<file path="config.mk">
export PLATFORM = asap7
export DESIGN_NAME = stk_seq_ctrl_flat
export DESIGN_NICKNAME = d
export VERILOG_FILES = /design/src/rtl/stk_seq_ctrl_if.sv /design/src/rtl/stk_seq_ctrl.sv /design/src/flat_wrapper.sv
export SDC_FILE = /design/constraint.sdc
export NUM_CORES = 1
export LEC_CHECK = 0
export BUFFER_PORTS_ARGS = -buffer_cell BUFx2_ASAP7_75t_R
export CAP_MARGIN = 10
export CORE_ASPECT_RATIO = 1.4
export CORE_UTILIZATION = 35
export CORNER = TC
export CTS_BUF_LIST = BUFx8_ASAP7_75t_R
export DETAILED_ROUTE_END_ITERATION = 12
export GPL_ROUTABILITY_DRIVEN = 0
export SYNTH_ARGS = -nofsm -noshare
export SYNTH_HDL_FRONTEND = slang
export SYNTH_SLANG_ARGS = --single-unit
</file>
<file path="constraint.sdc">
# times in ps, capacitances in fF
create_clock -name clk -period 750 [get_ports clk]
set_input_delay 75 -clock clk [delete_from_list [all_inputs] [get_ports clk]]
set_output_delay 75 -clock clk [all_outputs]
set_load 0.5 [all_outputs]
</file>
<file path="src/rtl/stk_seq_ctrl_if.sv">
// Control bus between the stack-machine sequencer, the instruction ROM and the
// execution units. The sequencer connects through the master modport and the
// ROM/units (or a testbench standing in for them) through the slave modport.
interface stk_seq_ctrl_if #(
    parameter int ADDR_LEN = 8,
    parameter int DATA_LEN = 8
);
    logic                  start;
    logic [DATA_LEN+3:0]   imem_data;
    logic [ADDR_LEN-1:0]   imem_addr;
    logic                  imem_r_en;
    logic [3:0]            ctrl_bus;
    logic [DATA_LEN-1:0]   addr_const;
    logic                  pp_en;
    logic                  pp_fin;
    logic                  alu_en;
    logic                  alu_fin;
    logic                  alu_zero;
    logic                  busy;
    logic                  halted;
    logic                  err;

    modport master (
        input  start, imem_data, pp_fin, alu_fin, alu_zero,
        output imem_addr, imem_r_en, ctrl_bus, addr_const,
               pp_en, alu_en, busy, halted, err
    );

    modport slave (
        output start, imem_data, pp_fin, alu_fin, alu_zero,
        input  imem_addr, imem_r_en, ctrl_bus, addr_const,
               pp_en, alu_en, busy, halted, err
    );
endinterface

</file>
<file path="src/rtl/stk_seq_ctrl.sv">
// Instruction sequencer for the stack machine: fetch, decode, dispatch to the
// push/pop unit or the ALU, wait for the unit's fin, handle JMP/JZ/HALT locally.
// Optional watchdog on the WAIT state is enabled by defining SEQ_WDT_EN.
module stk_seq_ctrl #(
    parameter int ADDR_LEN   = 8,
    parameter int DATA_LEN   = 8,
    parameter int WDT_CYCLES = 64
) (
    input  logic            clk,
    input  logic            rstn,
    stk_seq_ctrl_if.master  bus
);
    typedef enum logic [2:0] {
        S_IDLE, S_FETCH, S_DECODE, S_EXEC, S_WAIT, S_HALT, S_ERR
    } state_t;

    localparam logic [3:0] OP_JMP  = 4'd8;
    localparam logic [3:0] OP_JZ   = 4'd9;
    localparam logic [3:0] OP_HALT = 4'd15;

    // A zero limit would make the watchdog fire on the very first WAIT cycle.
    if (WDT_CYCLES < 1) begin : g_wdt_cfg_check
        $error("stk_seq_ctrl: WDT_CYCLES must be at least 1");
    end

    state_t                state_q, state_d;
    logic [ADDR_LEN-1:0]   pc_q, pc_d;
    logic [DATA_LEN+3:0]   ir_q, ir_d;

    logic [3:0]            op;
    logic [DATA_LEN-1:0]   operand;
    logic [ADDR_LEN-1:0]   jmp_tgt;
    logic [ADDR_LEN-1:0]   pc_inc;
    logic                  is_pp;
    logic                  is_alu;
    logic                  sel_fin;
    logic                  wdt_expired;

    assign op      = ir_q[DATA_LEN+3:DATA_LEN];
    assign operand = ir_q[DATA_LEN-1:0];
    // Jump targets are the operand zero-extended or truncated to the PC width.
    assign jmp_tgt = ADDR_LEN'(operand);
    assign pc_inc  = pc_q + ADDR_LEN'(1);
    assign is_pp   = (op <= 4'd2);
    assign is_alu  = (op >= 4'd4) && (op <= 4'd7);
    // Only the unit that was dispatched may end the WAIT.
    assign sel_fin = is_pp ? bus.pp_fin : bus.alu_fin;

`ifdef SEQ_WDT_EN
    localparam int WDT_W = $clog2(WDT_CYCLES + 1);
    logic [WDT_W-1:0] wdt_q, wdt_d;

    // Watchdog counts WAIT cycles and is cleared in every other state.
    always_comb begin
        wdt_d = '0;
        if (state_q == S_WAIT) begin
            wdt_d = wdt_q + WDT_W'(1);
        end
    end

    // Watchdog register.
    always_ff @(posedge clk or negedge rstn) begin
        if (!rstn) begin
            wdt_q <= '0;
        end else begin
            wdt_q <= wdt_d;
        end
    end

    assign wdt_expired = (state_q == S_WAIT) && (wdt_q == WDT_W'(WDT_CYCLES - 1));
    assign bus.err     = (state_q == S_ERR);
`else
    assign wdt_expired = 1'b0;
    assign bus.err     = 1'b0;
`endif

    // Next-state, PC and instruction-register logic.
    always_comb begin
        state_d = state_q;
        pc_d    = pc_q;
        ir_d    = ir_q;
        case (state_q)
            S_IDLE: begin
                if (bus.start) begin
                    pc_d    = '0;
                    state_d = S_FETCH;
                end
            end
            S_FETCH: begin
                state_d = S_DECODE;
            end
            S_DECODE: begin
                ir_d    = bus.imem_data;
                state_d = S_EXEC;
            end
            S_EXEC: begin
                if (is_pp || is_alu) begin
                    state_d = S_WAIT;
                end else if (op == OP_JMP) begin
                    pc_d    = jmp_tgt;
                    state_d = S_FETCH;
                end else if (op == OP_JZ) begin
                    pc_d    = bus.alu_zero ? jmp_tgt : pc_inc;
                    state_d = S_FETCH;
                end else if (op == OP_HALT) begin
                    state_d = S_HALT;
                end else begin
                    pc_d    = pc_inc;
                    state_d = S_FETCH;
                end
            end
            S_WAIT: begin
                if (sel_fin) begin
                    pc_d    = pc_inc;
                    state_d = S_FETCH;
                end else if (wdt_expired) begin
                    state_d = S_ERR;
                end
            end
            default: begin
                // HALT and ERR are left only through reset.
            end
        endcase
    end

    // State, PC and instruction registers; reset drops every output at once.
    always_ff @(posedge clk or negedge rstn) begin
        if (!rstn) begin
            state_q <= S_IDLE;
            pc_q    <= '0;
            ir_q    <= '0;
        end else begin
            state_q <= state_d;
            pc_q    <= pc_d;
            ir_q    <= ir_d;
        end
    end

    // The decoded fields stay on the bus through EXEC and WAIT.
    assign bus.imem_addr  = pc_q;
    assign bus.imem_r_en  = (state_q == S_FETCH);
    assign bus.ctrl_bus   = op;
    assign bus.addr_const = operand;
    assign bus.pp_en      = (state_q == S_EXEC) && is_pp;
    assign bus.alu_en     = (state_q == S_EXEC) && is_alu;
    assign bus.busy       = (state_q == S_FETCH) || (state_q == S_DECODE) ||
                            (state_q == S_EXEC)  || (state_q == S_WAIT);
    assign bus.halted     = (state_q == S_HALT);
endmodule

</file>
<file path="src/flat_wrapper.sv">
// flat-port wrapper written by rule: the top's interface ports become plain ports
module stk_seq_ctrl_flat 
#(
    parameter int ADDR_LEN   = 8,
    parameter int DATA_LEN   = 8,
    parameter int WDT_CYCLES = 64
)
  (clk, rstn, bus_start, bus_imem_data, bus_pp_fin, bus_alu_fin, bus_alu_zero, bus_imem_addr, bus_imem_r_en, bus_ctrl_bus, bus_addr_const, bus_pp_en, bus_alu_en, bus_busy, bus_halted, bus_err);
  stk_seq_ctrl_if #(.ADDR_LEN(ADDR_LEN), .DATA_LEN(DATA_LEN)) bus_i ();
  input  logic clk;
  input  logic rstn;
  input wire logic [$bits(bus_i.start)-1:0] bus_start;
  input wire logic [$bits(bus_i.imem_data)-1:0] bus_imem_data;
  input wire logic [$bits(bus_i.pp_fin)-1:0] bus_pp_fin;
  input wire logic [$bits(bus_i.alu_fin)-1:0] bus_alu_fin;
  input wire logic [$bits(bus_i.alu_zero)-1:0] bus_alu_zero;
  output wire logic [$bits(bus_i.imem_addr)-1:0] bus_imem_addr;
  output wire logic [$bits(bus_i.imem_r_en)-1:0] bus_imem_r_en;
  output wire logic [$bits(bus_i.ctrl_bus)-1:0] bus_ctrl_bus;
  output wire logic [$bits(bus_i.addr_const)-1:0] bus_addr_const;
  output wire logic [$bits(bus_i.pp_en)-1:0] bus_pp_en;
  output wire logic [$bits(bus_i.alu_en)-1:0] bus_alu_en;
  output wire logic [$bits(bus_i.busy)-1:0] bus_busy;
  output wire logic [$bits(bus_i.halted)-1:0] bus_halted;
  output wire logic [$bits(bus_i.err)-1:0] bus_err;
  assign bus_i.start = bus_start;
  assign bus_i.imem_data = bus_imem_data;
  assign bus_i.pp_fin = bus_pp_fin;
  assign bus_i.alu_fin = bus_alu_fin;
  assign bus_i.alu_zero = bus_alu_zero;
  assign bus_imem_addr = bus_i.imem_addr;
  assign bus_imem_r_en = bus_i.imem_r_en;
  assign bus_ctrl_bus = bus_i.ctrl_bus;
  assign bus_addr_const = bus_i.addr_const;
  assign bus_pp_en = bus_i.pp_en;
  assign bus_alu_en = bus_i.alu_en;
  assign bus_busy = bus_i.busy;
  assign bus_halted = bus_i.halted;
  assign bus_err = bus_i.err;
  stk_seq_ctrl #(.ADDR_LEN(ADDR_LEN), .DATA_LEN(DATA_LEN), .WDT_CYCLES(WDT_CYCLES)) u_core (.clk(clk), .rstn(rstn), .bus(bus_i));
endmodule
</file>
==> reports/summary.md, run 1 <==
The run finished with clean final reports. The count of different cell masters after synthesis was 26. The number of buffers added on ports is 42.

Of all flip-flops after synthesis, the portion carrying an async set or reset was 100%. For the pin with the worst max-slew slack, the measured transition is 208 ps. Setup violations remaining at the end of the flow were counted as 0. Setup repair after global routing left no endpoint under its margin.

In the detailed route, the total length drawn on M4 is 24 µm. The worst setup path is captured at a flop. Once placement completed, the tool counted placed cells totaling 279. The TritonCTS buffer count is 3, and the diode insertion count for antenna repair is 0. In this run, post-CTS hold repair placed 0 buffers.

The internal reg-to-reg setup slack was 402 ps; the number of cells on the worst reg-to-reg path was 5. Compared with the post-synthesis result, the final layout area differs by 26.2%. Summing every instance area after synthesis gives 21.1 µm². Across the run, the number of max-cap violations was 0.

After the last flow step, the layout net total stands at 236. The top-level port count was 44. Dividing the final minimum period by the clock period gives 46.4%.

The horizontal die dimension is 8.57 µm. The M2 routed wirelength after detailed routing is 163 µm. Counting along the longest clock path gives a buffer depth of 2. The run gives 1 as the Yosys warning count. Averaged over all synthesized cells, the footprint is 0.132 µm².

Cells fill 45.8% of the core in the end. In this run the standard cell core region covers 58.2 µm². After clock tree synthesis, the clock-pin slew on the worst setup and hold paths is 16 ps.

The tools report the antenna violation net count after detailed routing as 0. Effective utilization at floorplan: 36.3%. The logs give 1 for the maximum level of the CTS H-tree and 0 for the count of final hold-check violations. The later pin in the worst-skew pair is clocked with a latency of 45 ps. The maximum fanout along the worst path came out at 15.

Cells with a size suffix above 1 make up 32.7% of the layout. The via count of the first global-routing pass is 1531, and the wire length of the first global-routing pass is 699 µm. In this run, post-CTS repair resized a total of 0 instances. For the maximum resistive drop on vdd, the log shows 1230 µV. Entering global routing, the biggest net connects 25 pins. The worst register-to-register path begins at u_core.state_q[2]. After detailed routing, the average wire length per cell comes to 1.50 µm.

For this run, the total global-route usage over all layers was measured as 5.72%. The run gives 202 µm as the routed length on M3. The run gives 18.3 nW as the leakage power. The worst path in the final design needs a cycle of 348 ps, including I/O delays and setup.

In the final timing run, aggregate negative setup slack is 0 ps. The worst endpoint required time was 779 ps; the vias per cell was 5.44. From bottom edge to top edge, the die measures 11.2 µm. In this run the post-CTS setup repair buffer count came out at 0. The placed wire-length estimate after detailed placement came out at 336 µm. After the first detailed-routing iteration, the DRC count stood at 23. The total overflow left after global routing is 0. After synthesis the netlist holds a flip-flop and latch count of 23. Clock skew on the completed layout was measured at 1.49 ps. Static timing analysis puts the maximum clock frequency at 2.87 GHz. The type of the worst setup path was reg -> reg. The tools report the capture instance of the worst register-to-register path as u_core.bus.imem_addr[0].

The startpoint class of the critical path was a flop. After floorplanning, the core was divided into 33 placement rows. The run gives 0 as the number of max-slew violations in the final report. Primary flip-flop cell chosen by synthesis mapping: DFFASRHQNx1. The number of cells produced by synthesis is 160. The worst hold path belongs to the class in -> async.

The die covers 95.9 µm². For this design, the sink count on the clock tree is 23. Before antenna repair, the detailed router went through 3 iterations.

Summed over all layers, the routed wires come to 424 µm. The number of standard cells in the layout, taps in and fillers out was 283. The arrival time at the worst endpoint is 378 ps. The total vias in the final route was 1540. TritonCTS built the clock tree. For this design the ratio of total power to cell area is 6450 nW/µm². For the portion of the post-synthesis area used by sequential elements, the log shows 41.3%. Measured against its own limit, the worst slew margin works out to 34.9%.

The root buffer cell chosen for the clock tree is BUFx8. After detailed routing, the number of remaining DRC violations is 0.
-- layer usage --
layer,vias up,GRT usage (%),share of wire [%]
M4,27,1.51,5.7
M3,66,11.1,48
M5,0,3.68,7.5
M2,812,11.8,38
M7,-,0,0
M6,0,0,0
M1,635,-,-
-- synthesized netlist by cell type, types with 2 or more instances --
| cell | instances | area share [%] |
|---|---|---|
| INVx1 | 25 | 5.2 |
| DFFASRHQNx1 | 23 | 41 |
| AO21x1 | 20 | 8.3 |
| NOR2x1 | 14 | 5.8 |
| AOI21x1 | 8 | 4.4 |
| OAI22x1 | 7 | 4.8 |
| NAND2x1 | 6 | 2.5 |
| OR2x2 | 6 | 2.5 |
| AND3x1 | 5 | 2.1 |
| BUFx2 | 5 | 1.7 |
| OR3x1 | 5 | 2.1 |
| AND2x2 | 4 | 1.7 |
| BUFx3 | 4 | 1.7 |
| OA211x2 | 4 | 2.2 |
| OA21x2 | 4 | 1.9 |
| OA22x2 | 4 | 2.8 |
| AO32x1 | 3 | 1.7 |
| OR5x1 | 3 | 1.7 |
| BUFx6f | 2 | 1.4 |
| OA33x2 | 2 | 1.4 |
-- power by group --
part | switching [W] | leakage [nW] | internal (W)
Combinational | 0.0000362 | 13.8 | 0.0000416
Clock | 0.0000118 | 0.767 | 0.0000140
Sequential | 0.0000190 | 3.76 | 0.0000491
Total | 0.0000670 | 18.3 | 0.000105
-- flip-flops by register name, summed over array words and instances (netlist names) --
signal,flops
u_core.state_q,3
u_core.ir_q,12
u_core.bus.imem_addr,8
-- cell type report --
type,instances,area (µm²)
Fill cell,351,31.6
Timing Repair Buffer,42,3.06
Tie cell,24,1.05
Tap cell,66,1.92
Clock buffer,3,0.525
Inverter,25,1.09
Multi-Input combinational cell,99,10.2
Clock inverter,1,0.0583
Sequential cell,23,8.72
-- critical path, stage by stage, from the launching register on --
cell	delay (ps)
DFFASRHQNx1	89
INVx1	39
OR5x1	55
AO32x1	89
NAND2x1	30
OA21x2	25
-- cell families (layout without fill, tap and decap cells) --
group	Yosys count	after routing	share of synthesized area [%]
flip-flops	23	23	41.3
XOR/XNOR	1	1	0.759
buffers and inverters	36	71	9.94
AO/OA/AOI/OAI	53	53	28.2
AND/OR/NAND/NOR	45	45	19.5
other	2	24	0.414
-- stage by stage --
stage	total power, W	area, µm²	hold WS [ps]	setup WS [ps]
2_1_floorplan	0.000131	22.1	53.8	456
3_3_place_gp	0.000147	26.1	56.2	410
3_5_place_dp	0.000148	26.1	57.1	405
4_1_cts	0.000173	26.7	43.8	405
5_1_grt	0.000181	26.7	44.8	393
6_report	0.000172	26.7	41.7	402
-- cells in the final DEF (no fill, tap or decap), types with 3 or more instances in the layout --
master and count:
OA211x2 4, TIEHIx1 23, INVx1 25, OR2x2 6, OAI22x1 7, AND2x2 4, DFFASRHQNx1 23, NOR2x1 14
AOI21x1 8, AND3x1 5, OR5x1 3, OA21x2 4, BUFx8 3, NAND2x1 6, OR3x1 5, AO32x1 3
BUFx2 42, OA22x2 4, AO21x1 20
-- worst max-delay path by stage --
stage | startpoint | end | slack (ps) | cells after the start
after floorplan | u_core.bus.imem_addr[0] | u_core.bus.imem_addr[7] | 456 | 6
after global placement | u_core.state_q[2] | u_core.bus.imem_addr[0] | 410 | 5
after detailed placement | u_core.state_q[2] | u_core.bus.imem_addr[0] | 405 | 5
after CTS | u_core.state_q[1] | bus_alu_en | 405 | 4
after global routing | u_core.state_q[2] | u_core.bus.imem_addr[0] | 393 | 5
final | u_core.state_q[2] | u_core.bus.imem_addr[0] | 402 | 5
No activity file was read; power rests on OpenSTA's default activity.
==> inputs of run 2 (changes only) <==
==> constraint.sdc (replaced) <==
# times in ps, capacitances in fF
create_clock -name clk -period 360 [get_ports clk]
set_input_delay 36 -clock clk [delete_from_list [all_inputs] [get_ports clk]]
set_output_delay 36 -clock clk [all_outputs]
set_load 0.5 [all_outputs]
==> run 2 against run 1 <==
  * Clock skew is 0.55 ps higher
  * Setup slack worse by 350 ps
  * Non-clock buffer count is 4 higher
  * Design area is 1.3% higher
  * Sequential power is 110% higher
  * First-iteration DRC count is 4.3% higher
==> reports/summary.md, run 2 (same netlist as run 1, synthesis figures left out) <==
The most flop-heavy register was u_core.ir_q. The tools report the maximum clock frequency as 3.20 GHz (+11%). The slew of the pin with the lowest slew margin came out at 102 ps (-107 ps).

The logs give 1627 (+5.6%) for the total vias in the final route and 0 (unchanged) for the final count of negative-setup-slack endpoints. The run gives 343 µm (+2.1%) as the placed wire-length estimate after detailed placement. For the buffer levels on the longest clock path, the log shows 2 (unchanged). The routed length on M3 came out at 214 µm (+5.9%).

The logs give 2.04 ps (+0.554 ps) for the setup skew after layout and 1.60 ps (-40.1 ps) for the worst hold slack. The tools report the share of power burned in registers as 38.3% (-1.4 points). The remaining design rule violation count is 0 (unchanged), and the combinational share of power is 47.0% (+1.7 points).

The die height was 11.2 µm (unchanged). The library cell used most frequently in the layout, excluding fill and tap cells, is BUFx2. The largest net degree at the start of global routing was 25 (unchanged). Horizontal die dimension: 8.57 µm (unchanged). The instance area after placement is 26.4 µm² (+1.3%), and the leakage power is 18.9 nW (+3.3%). TritonCTS built the clock tree. Number of standard cells in the layout, taps in and fillers out: 287 (+1.4%).

The vias per cell works out to 5.67 (+4.2%). The run gives 58.2 µm² (unchanged) as the area of the core region. The number of instances in the placed design came out at 283 (+1.4%). The number of optimization iterations in the first detailed-route pass was 2 (-1); the antenna violation net count after detailed routing was 0 (unchanged). The flow ran to the end, and the final reports show no timing, DRC or antenna violations. The fraction of M3 tracks used by global routing is 11.6% (+0.49 points). The logs give 162 µm (-0.61%) for the M2 routed wirelength after detailed routing and 0 (unchanged) for the final global-route overflow total. The worst setup path is launched from a flop. The logs give 14.7% (-0.3 points) for the clock network power share and 0.000142 W (+110%) for the total net switching power. Clock insertion delay at the later pin of the skew report: 46 ps (about the same). The type of the worst setup path was reg -> reg.

Fraction of layout cells with a size suffix above 1: 33.9% (+1.2 points). The tools report the TritonCTS sink count as 23 (unchanged). The tools report the count of instances resized after the clock tree is built as 0 (unchanged). The run gives 31 µm (+29%) as the routed length on M4. The maximum fanout along the worst path was 15 (unchanged); the worst endpoint required time was 389 ps (-390 ps).

The logs give 3 (unchanged) for the TritonCTS buffer count and 0 (unchanged) for the reported max-cap violation count. The wire length of the first global-routing pass was 707 µm (+1.1%); the relative slew slack was 68.3% (+33 points). The via count of the first global-routing pass is 1599 (+4.4%). The layer with the highest usage is M2.

The run gives 95.9 µm² (unchanged) as the die area. Setup repair after global routing left no endpoint under its margin. The fraction of the cycle the final worst path needs was 86.9% (+40 points); the effective utilization at floorplan was 36.3% (unchanged).

For the number of design-rule violations left by the first detailed-router iteration, the log shows 24 (+4.3%). Setup TNS: 0 ps (unchanged). The setup fix buffers added after clock tree synthesis came out at 0 (unchanged).

The post-cts hold buffer count came out at 0 (unchanged). For the global routing usage on M2, the log shows 11.8% (-0.027 points). Maximum level of the CTS H-tree: 1 (unchanged). The net count reported at finish was 240 (+1.7%); the average routed wire per standard cell was 1.52 µm (+1.2%). For the number of max-slew violations in the final report, the log shows 0 (unchanged). The root cell of the clock tree was BUFx8. The tools report the number of standard-cell rows in the floorplan as 33 (unchanged). The type of the most critical hold path was in -> async. The run gives 2260 µV (+84%) as the maximum resistive drop on vdd.

Number of buffers added on ports: 42 (unchanged). The worst setup path is captured at a flop. The number of flip-flops under the largest register name was 12 (unchanged); the power density of the placed cells was 13500 nW/µm² (+110%).

The global-route track usage on M4 was 1.51% (unchanged); the top-level port count was 44 (unchanged). The switching part of the total power is 39.0% (-0.068 points). The run gives 435 µm (+2.6%) as the wire length reported by the detailed router.

The run gives 342 ps (-36 ps) as the arrival time at the worst endpoint. For the total routing usage reported by global routing, the log shows 5.73% (+0.020 points). The clock transition at the registers of the reported paths is 17 ps (about the same), and the diode insertion count for antenna repair is 0 (unchanged).

The count of final hold-check violations is 0 (unchanged), and the time the worst path needs with I/O delays and setup is 313 ps (-35.6 ps). The top cell types in the final layout, fill and taps aside, are 42 x BUFx2, 25 x INVx1, 23 x DFFASRHQNx1, 23 x TIEHIx1, 20 x AO21x1. The total internal power is 0.000223 W (+110%). The final standard cell area without fillers was 27.0 µm² (+1.3%); the synthesis-to-finish area growth was 27.8%.
[run 2: metal layers]
metal | vias up | share of wire [%]
M7 | - | 0
M1 | 643 | -
M4 | 26 | 7.1
M2 | 870 | 37
M6 | 0 | 0
M3 | 88 | 49
M5 | 0 | 6.0
[run 2: final timing paths]
path,startpoint,end,slack [ps],cells after the start
worst max-delay path,u_core.state_q[2],u_core.bus.imem_addr[0],47,6
worst min-delay path,rstn,u_core.ir_q[9],2,1
worst max register to register,u_core.state_q[2],u_core.bus.imem_addr[0],47,6
worst min register to register,u_core.bus.imem_addr[7],u_core.bus.imem_addr[7],56,1
max in group asynchronous,rstn,u_core.bus.imem_addr[1],334,1
min in group clk,bus_imem_data[6],u_core.ir_q[6],9,2
[run 2: stage by stage]
| step | worst slack, ps | utilization, % | total power [W] |
|---|---|---|---|
| 3_5_place_dp | 53.1 | 45.4 | 0.000314 |
| 6_report | 47.3 | 46.4 | 0.000365 |
| 4_1_cts | 52.7 | 46.4 | 0.000368 |
| 5_1_grt | 40.0 | 46.4 | 0.000382 |
| 2_1_floorplan | 66.2 | - | 0.000273 |
| 3_3_place_gp | 52.2 | 45.4 | 0.000313 |
[run 2: worst max-delay path, cell delays in order, from the launching register on]
cell and delay, ps:
DFFASRHQNx1 88, INVx1 39, OR5x1 54, AO32x1 32
BUFx3 36, NAND2x1 19, OA21x2 23
[run 2: layout make-up]
cell class	instances	area [µm²]
clock inverters	1	0.0583
flip-flops and latches	23	8.72
multi-input cells	99	10.2
fillers	354	31.2
inverters	25	1.09
repair buffers	46	3.41
well taps	66	1.92
tie cells	24	1.05
clock buffers	3	0.525
[run 2: power groups by stage]
stage	registers (W)	logic, W	clock network [W]
finish	0.000140	0.000171	0.0000537
global placement	0.000141	0.000172	0
floorplan	0.000128	0.000145	0
global route	0.000143	0.000182	0.0000568
detailed placement	0.000142	0.000172	0
CTS	0.000140	0.000173	0.0000546
==> inputs of run 3 (changes only) <==
==> constraint.sdc (replaced) <==
# times in ps, capacitances in fF
create_clock -name clk -period 260 [get_ports clk]
set_input_delay 26 -clock clk [delete_from_list [all_inputs] [get_ports clk]]
set_output_delay 26 -clock clk [all_outputs]
set_load 0.5 [all_outputs]
==> run 3 against run 2 <==
  * The run now ends with negative setup slack unresolved
  * Global-route usage rose by 0.42 points
  * Combinational power rose by 76%
  * Clock-buffer cell count did not move
  * Critical endpoint is now u_core.bus.imem_addr[7]
  * Largest power group unchanged
==> reports/summary.md, run 3 (same netlist as run 1, synthesis figures left out) <==
TritonCTS built the clock tree. Number of buffers added on ports: 42 (unchanged). The switching part of the total power was 35.6% (-3.4 points). In this run the most critical hold path is launched from bus_imem_data[9].

The run gives 6.15% (+0.42 points) as the total routing usage reported by global routing. The number of standard cells in the layout, taps in and fillers out is 332 (+16%). The number of instances in the placed design is 312 (+10%), and the count of fill cells added during filler insertion is 345 (-2.5%). The final reports fail on negative setup slack. Startpoint class of the critical path: a flop. The top cell types in the final layout, fill and taps aside, are 53 x BUFx2, 32 x BUFx3, 23 x INVx1, 23 x DFFASRHQNx1, 23 x TIEHIx1. The number of design-rule violations left by the first detailed-router iteration is 34 (+42%), and the average routed wire per standard cell is 1.39 µm (-8.0%).

More flip-flops sit in one register than any other, and that register is u_core.ir_q. The run gives 23 (unchanged) as the TritonCTS sink count. The horizontal die dimension is 8.57 µm (unchanged). The setup TNS came out at -20.6 ps (-20.6 ps). Leaving out fill and tap cells, the most frequent cell in the layout is BUFx2. The worst endpoint required time was 301 ps (-88 ps); the combinational share of power was 55.0% (+8.0 points). The maximum resistive drop on vdd was 2940 µV (+30%). The largest individual stage delay along the critical path comes from the cell DFFASRHQNx1.

The die area was 95.9 µm² (unchanged); the number of cells on the worst hold path was 2. Maximum fanout along the worst path: 7 (-8). Clock transition at the registers of the reported paths: 17 ps (about the same).

The power density of the placed cells is 17500 nW/µm² (+29%), and the reported max-cap violation count is 0 (unchanged). The logs give 44 (unchanged) for the top-level port count and 53.8% (+7.4 points) for the final core area utilization. The wire length of the first global-routing pass came out at 771 µm (+9.1%). For the area of the core region, the log shows 58.2 µm² (unchanged). Number of cells on the worst reg-to-reg path: 7 (+1).

The run gives 374 µm (+8.9%) as the placed wire-length estimate after detailed placement. The maximum clock frequency is 3.78 GHz (+18%). The number of max-slew violations in the final report came out at 0 (unchanged). Clock network power share: 13.5% (-1.2 points). Number of standard-cell rows in the floorplan: 33 (unchanged). Clock tree synthesis selected as its root buffer the cell BUFx8.

The maximum level of the CTS H-tree came out at 1 (unchanged). The synthesis-to-finish area growth was 48.3%; the net count reported at finish was 285 (+19%). Share of power burned in registers: 31.5% (-6.8 points). The setup skew after layout was 1.66 ps (-0.385 ps).

For the setup slack of the critical path after layout, the log shows -4.21 ps (-51.5 ps). The run gives 3 (+1) as the number of optimization iterations in the first detailed-route pass. The total internal power came out at 0.000353 W (+58%). The run gives 0.000195 W (+37%) as the total net switching power. The tools report the leakage power as 26.5 nW (+40%). The effective utilization at floorplan was 36.3% (unchanged). The final global-route overflow total is 0 (unchanged), and the die height is 11.2 µm (unchanged). The delay of the slowest cell on the worst path works out to 67 ps (-22 ps).

The relative slew slack was 67.6% (-0.68 points); the internal reg-to-reg setup slack was -4 ps (-52 ps). Antenna violation net count after detailed routing: 0 (unchanged). For the clock insertion delay at the later pin of the skew report, the log shows 45 ps (about the same). The worst hold slack came out at 0.712 ps (-0.885 ps). The remaining design rule violation count was 0 (unchanged); the vias per cell was 5.48 (-3.3%). Setup repair after global routing could not meet its margin everywhere. The fraction of the cycle the final worst path needs was 102% (+15 points); the total vias in the final route was 1820 (+12%).

The fraction of layout cells with a size suffix above 1 was 46.6% (+13 points); the diode insertion count for antenna repair was 0 (unchanged). The run finished, with violations left. The arrival time at the worst endpoint is 305 ps (-36 ps), and the wire length reported by the detailed router is 463 µm (+6.4%). In this run the critical register-to-register path is launched from u_core.ir_q[9].

The critical path starts at u_core.ir_q[9]. Number of flip-flops under the largest register name: 12 (unchanged). The logs give 3 (unchanged) for the TritonCTS buffer count and 0 (unchanged) for the count of final hold-check violations.

STA classifies the critical path endpoint as a flop. The type of the most critical hold path was in -> reg. Buffer levels on the longest clock path: 2 (unchanged).

The logs give 25 (unchanged) for the largest net degree at the start of global routing and 0.000548 W (+50%) for the total design power. The type of the worst setup path was reg -> reg. The time the worst path needs with I/O delays and setup was 264 ps (-48.5 ps); the via count of the first global-routing pass was 1785 (+12%).

The slew of the pin with the lowest slew margin was 104 ps (+2.19 ps); the final count of negative-setup-slack endpoints was 7 (+7). Walking the worst path, the cells encountered are BUFx3, NOR3x1, OR5x1, AO32x1, BUFx6f, AOI21x1, OAI22x1.
==> run 3: cell count changes in the layout (fill, tap and decap cells not counted) <==
cell	delta
INVx2	+2
NAND2x2	+1
BUFx2	+11
BUFx6f	+6
BUFx3	+28
AND3x4	+1
AND3x1	-1
INVx1	-2
NAND2x1	-1
==> run 3: final timing paths <==
| path | end |
|---|---|
| max | u_core.bus.imem_addr[7] |
| min | u_core.ir_q[9] |
| max reg2reg | u_core.bus.imem_addr[7] |
| min reg2reg | u_core.bus.imem_addr[7] |
| max in group asynchronous | u_core.state_q[0] |
| min in group asynchronous | u_core.ir_q[8] |
==> run 3: worst max-delay path: cells and delay by family (launching register included) <==
| family | cells | cell delay, ps |
|---|---|---|
| DFF | 1 | 67 |
| and+or+nand+nor | 2 | 64 |
| buffers and inverters | 2 | 53 |
| AOI/OAI and AO/OA | 3 | 75 |
==> run 3: through the flow <==
| step | cell area [µm²] | setup WS (ps) |
|---|---|---|
| after detailed placement | 29.3 | -18.8 |
| after CTS | 31.1 | -3.66 |
| after global routing | 31.3 | -13.4 |
| after global placement | 29.3 | -17.5 |
| final | 31.3 | -4.21 |
| after floorplan | 22.4 | -30.3 |
==> run 3: area by class of cell <==
type,instances,area (µm²),share of cell area [%]
multi-input combinational,99,10.4,33.2
tap,66,1.92,6.14
sequential,23,8.72,27.8
clock buffer,3,0.525,1.68
timing repair buffer,91,7.54,24.1
clock inverter,1,0.0583,0.186
tie,24,1.05,3.35
inverter,25,1.12,3.58
==> run 3: layer usage <==
layer  track usage [%]  routed length (µm)  vias to the layer above
M5                2.69                  21                        0
M1                   -                   -                      733
M2                12.7                 168                      963
M6                   0                   0                        0
M4                1.55                  37                       25
M3                13.0                 234                       99
M7                   0                   0                        -
==> run 3: what timing repair did <==
action / 4_1_cts / 5_1_grt
hold buffers: 8 / 4
hold endpoints to repair: 30 / 4
pin swaps: 6 / 0
gates resized for setup: 3 / 1
endpoints found under the setup margin: 10 / 11
setup buffers: 5 / 0
==> run 3: power groups by stage <==
stage / logic, W / clock network, W / registers (W)
6_report: 0.000301 / 0.0000741 / 0.000173
4_1_cts: 0.000303 / 0.0000748 / 0.000173
3_3_place_gp: 0.000282 / 0 / 0.000176
3_5_place_dp: 0.000282 / 0 / 0.000177
2_1_floorplan: 0.000210 / 0 / 0.000178
5_1_grt: 0.000318 / 0.0000775 / 0.000176
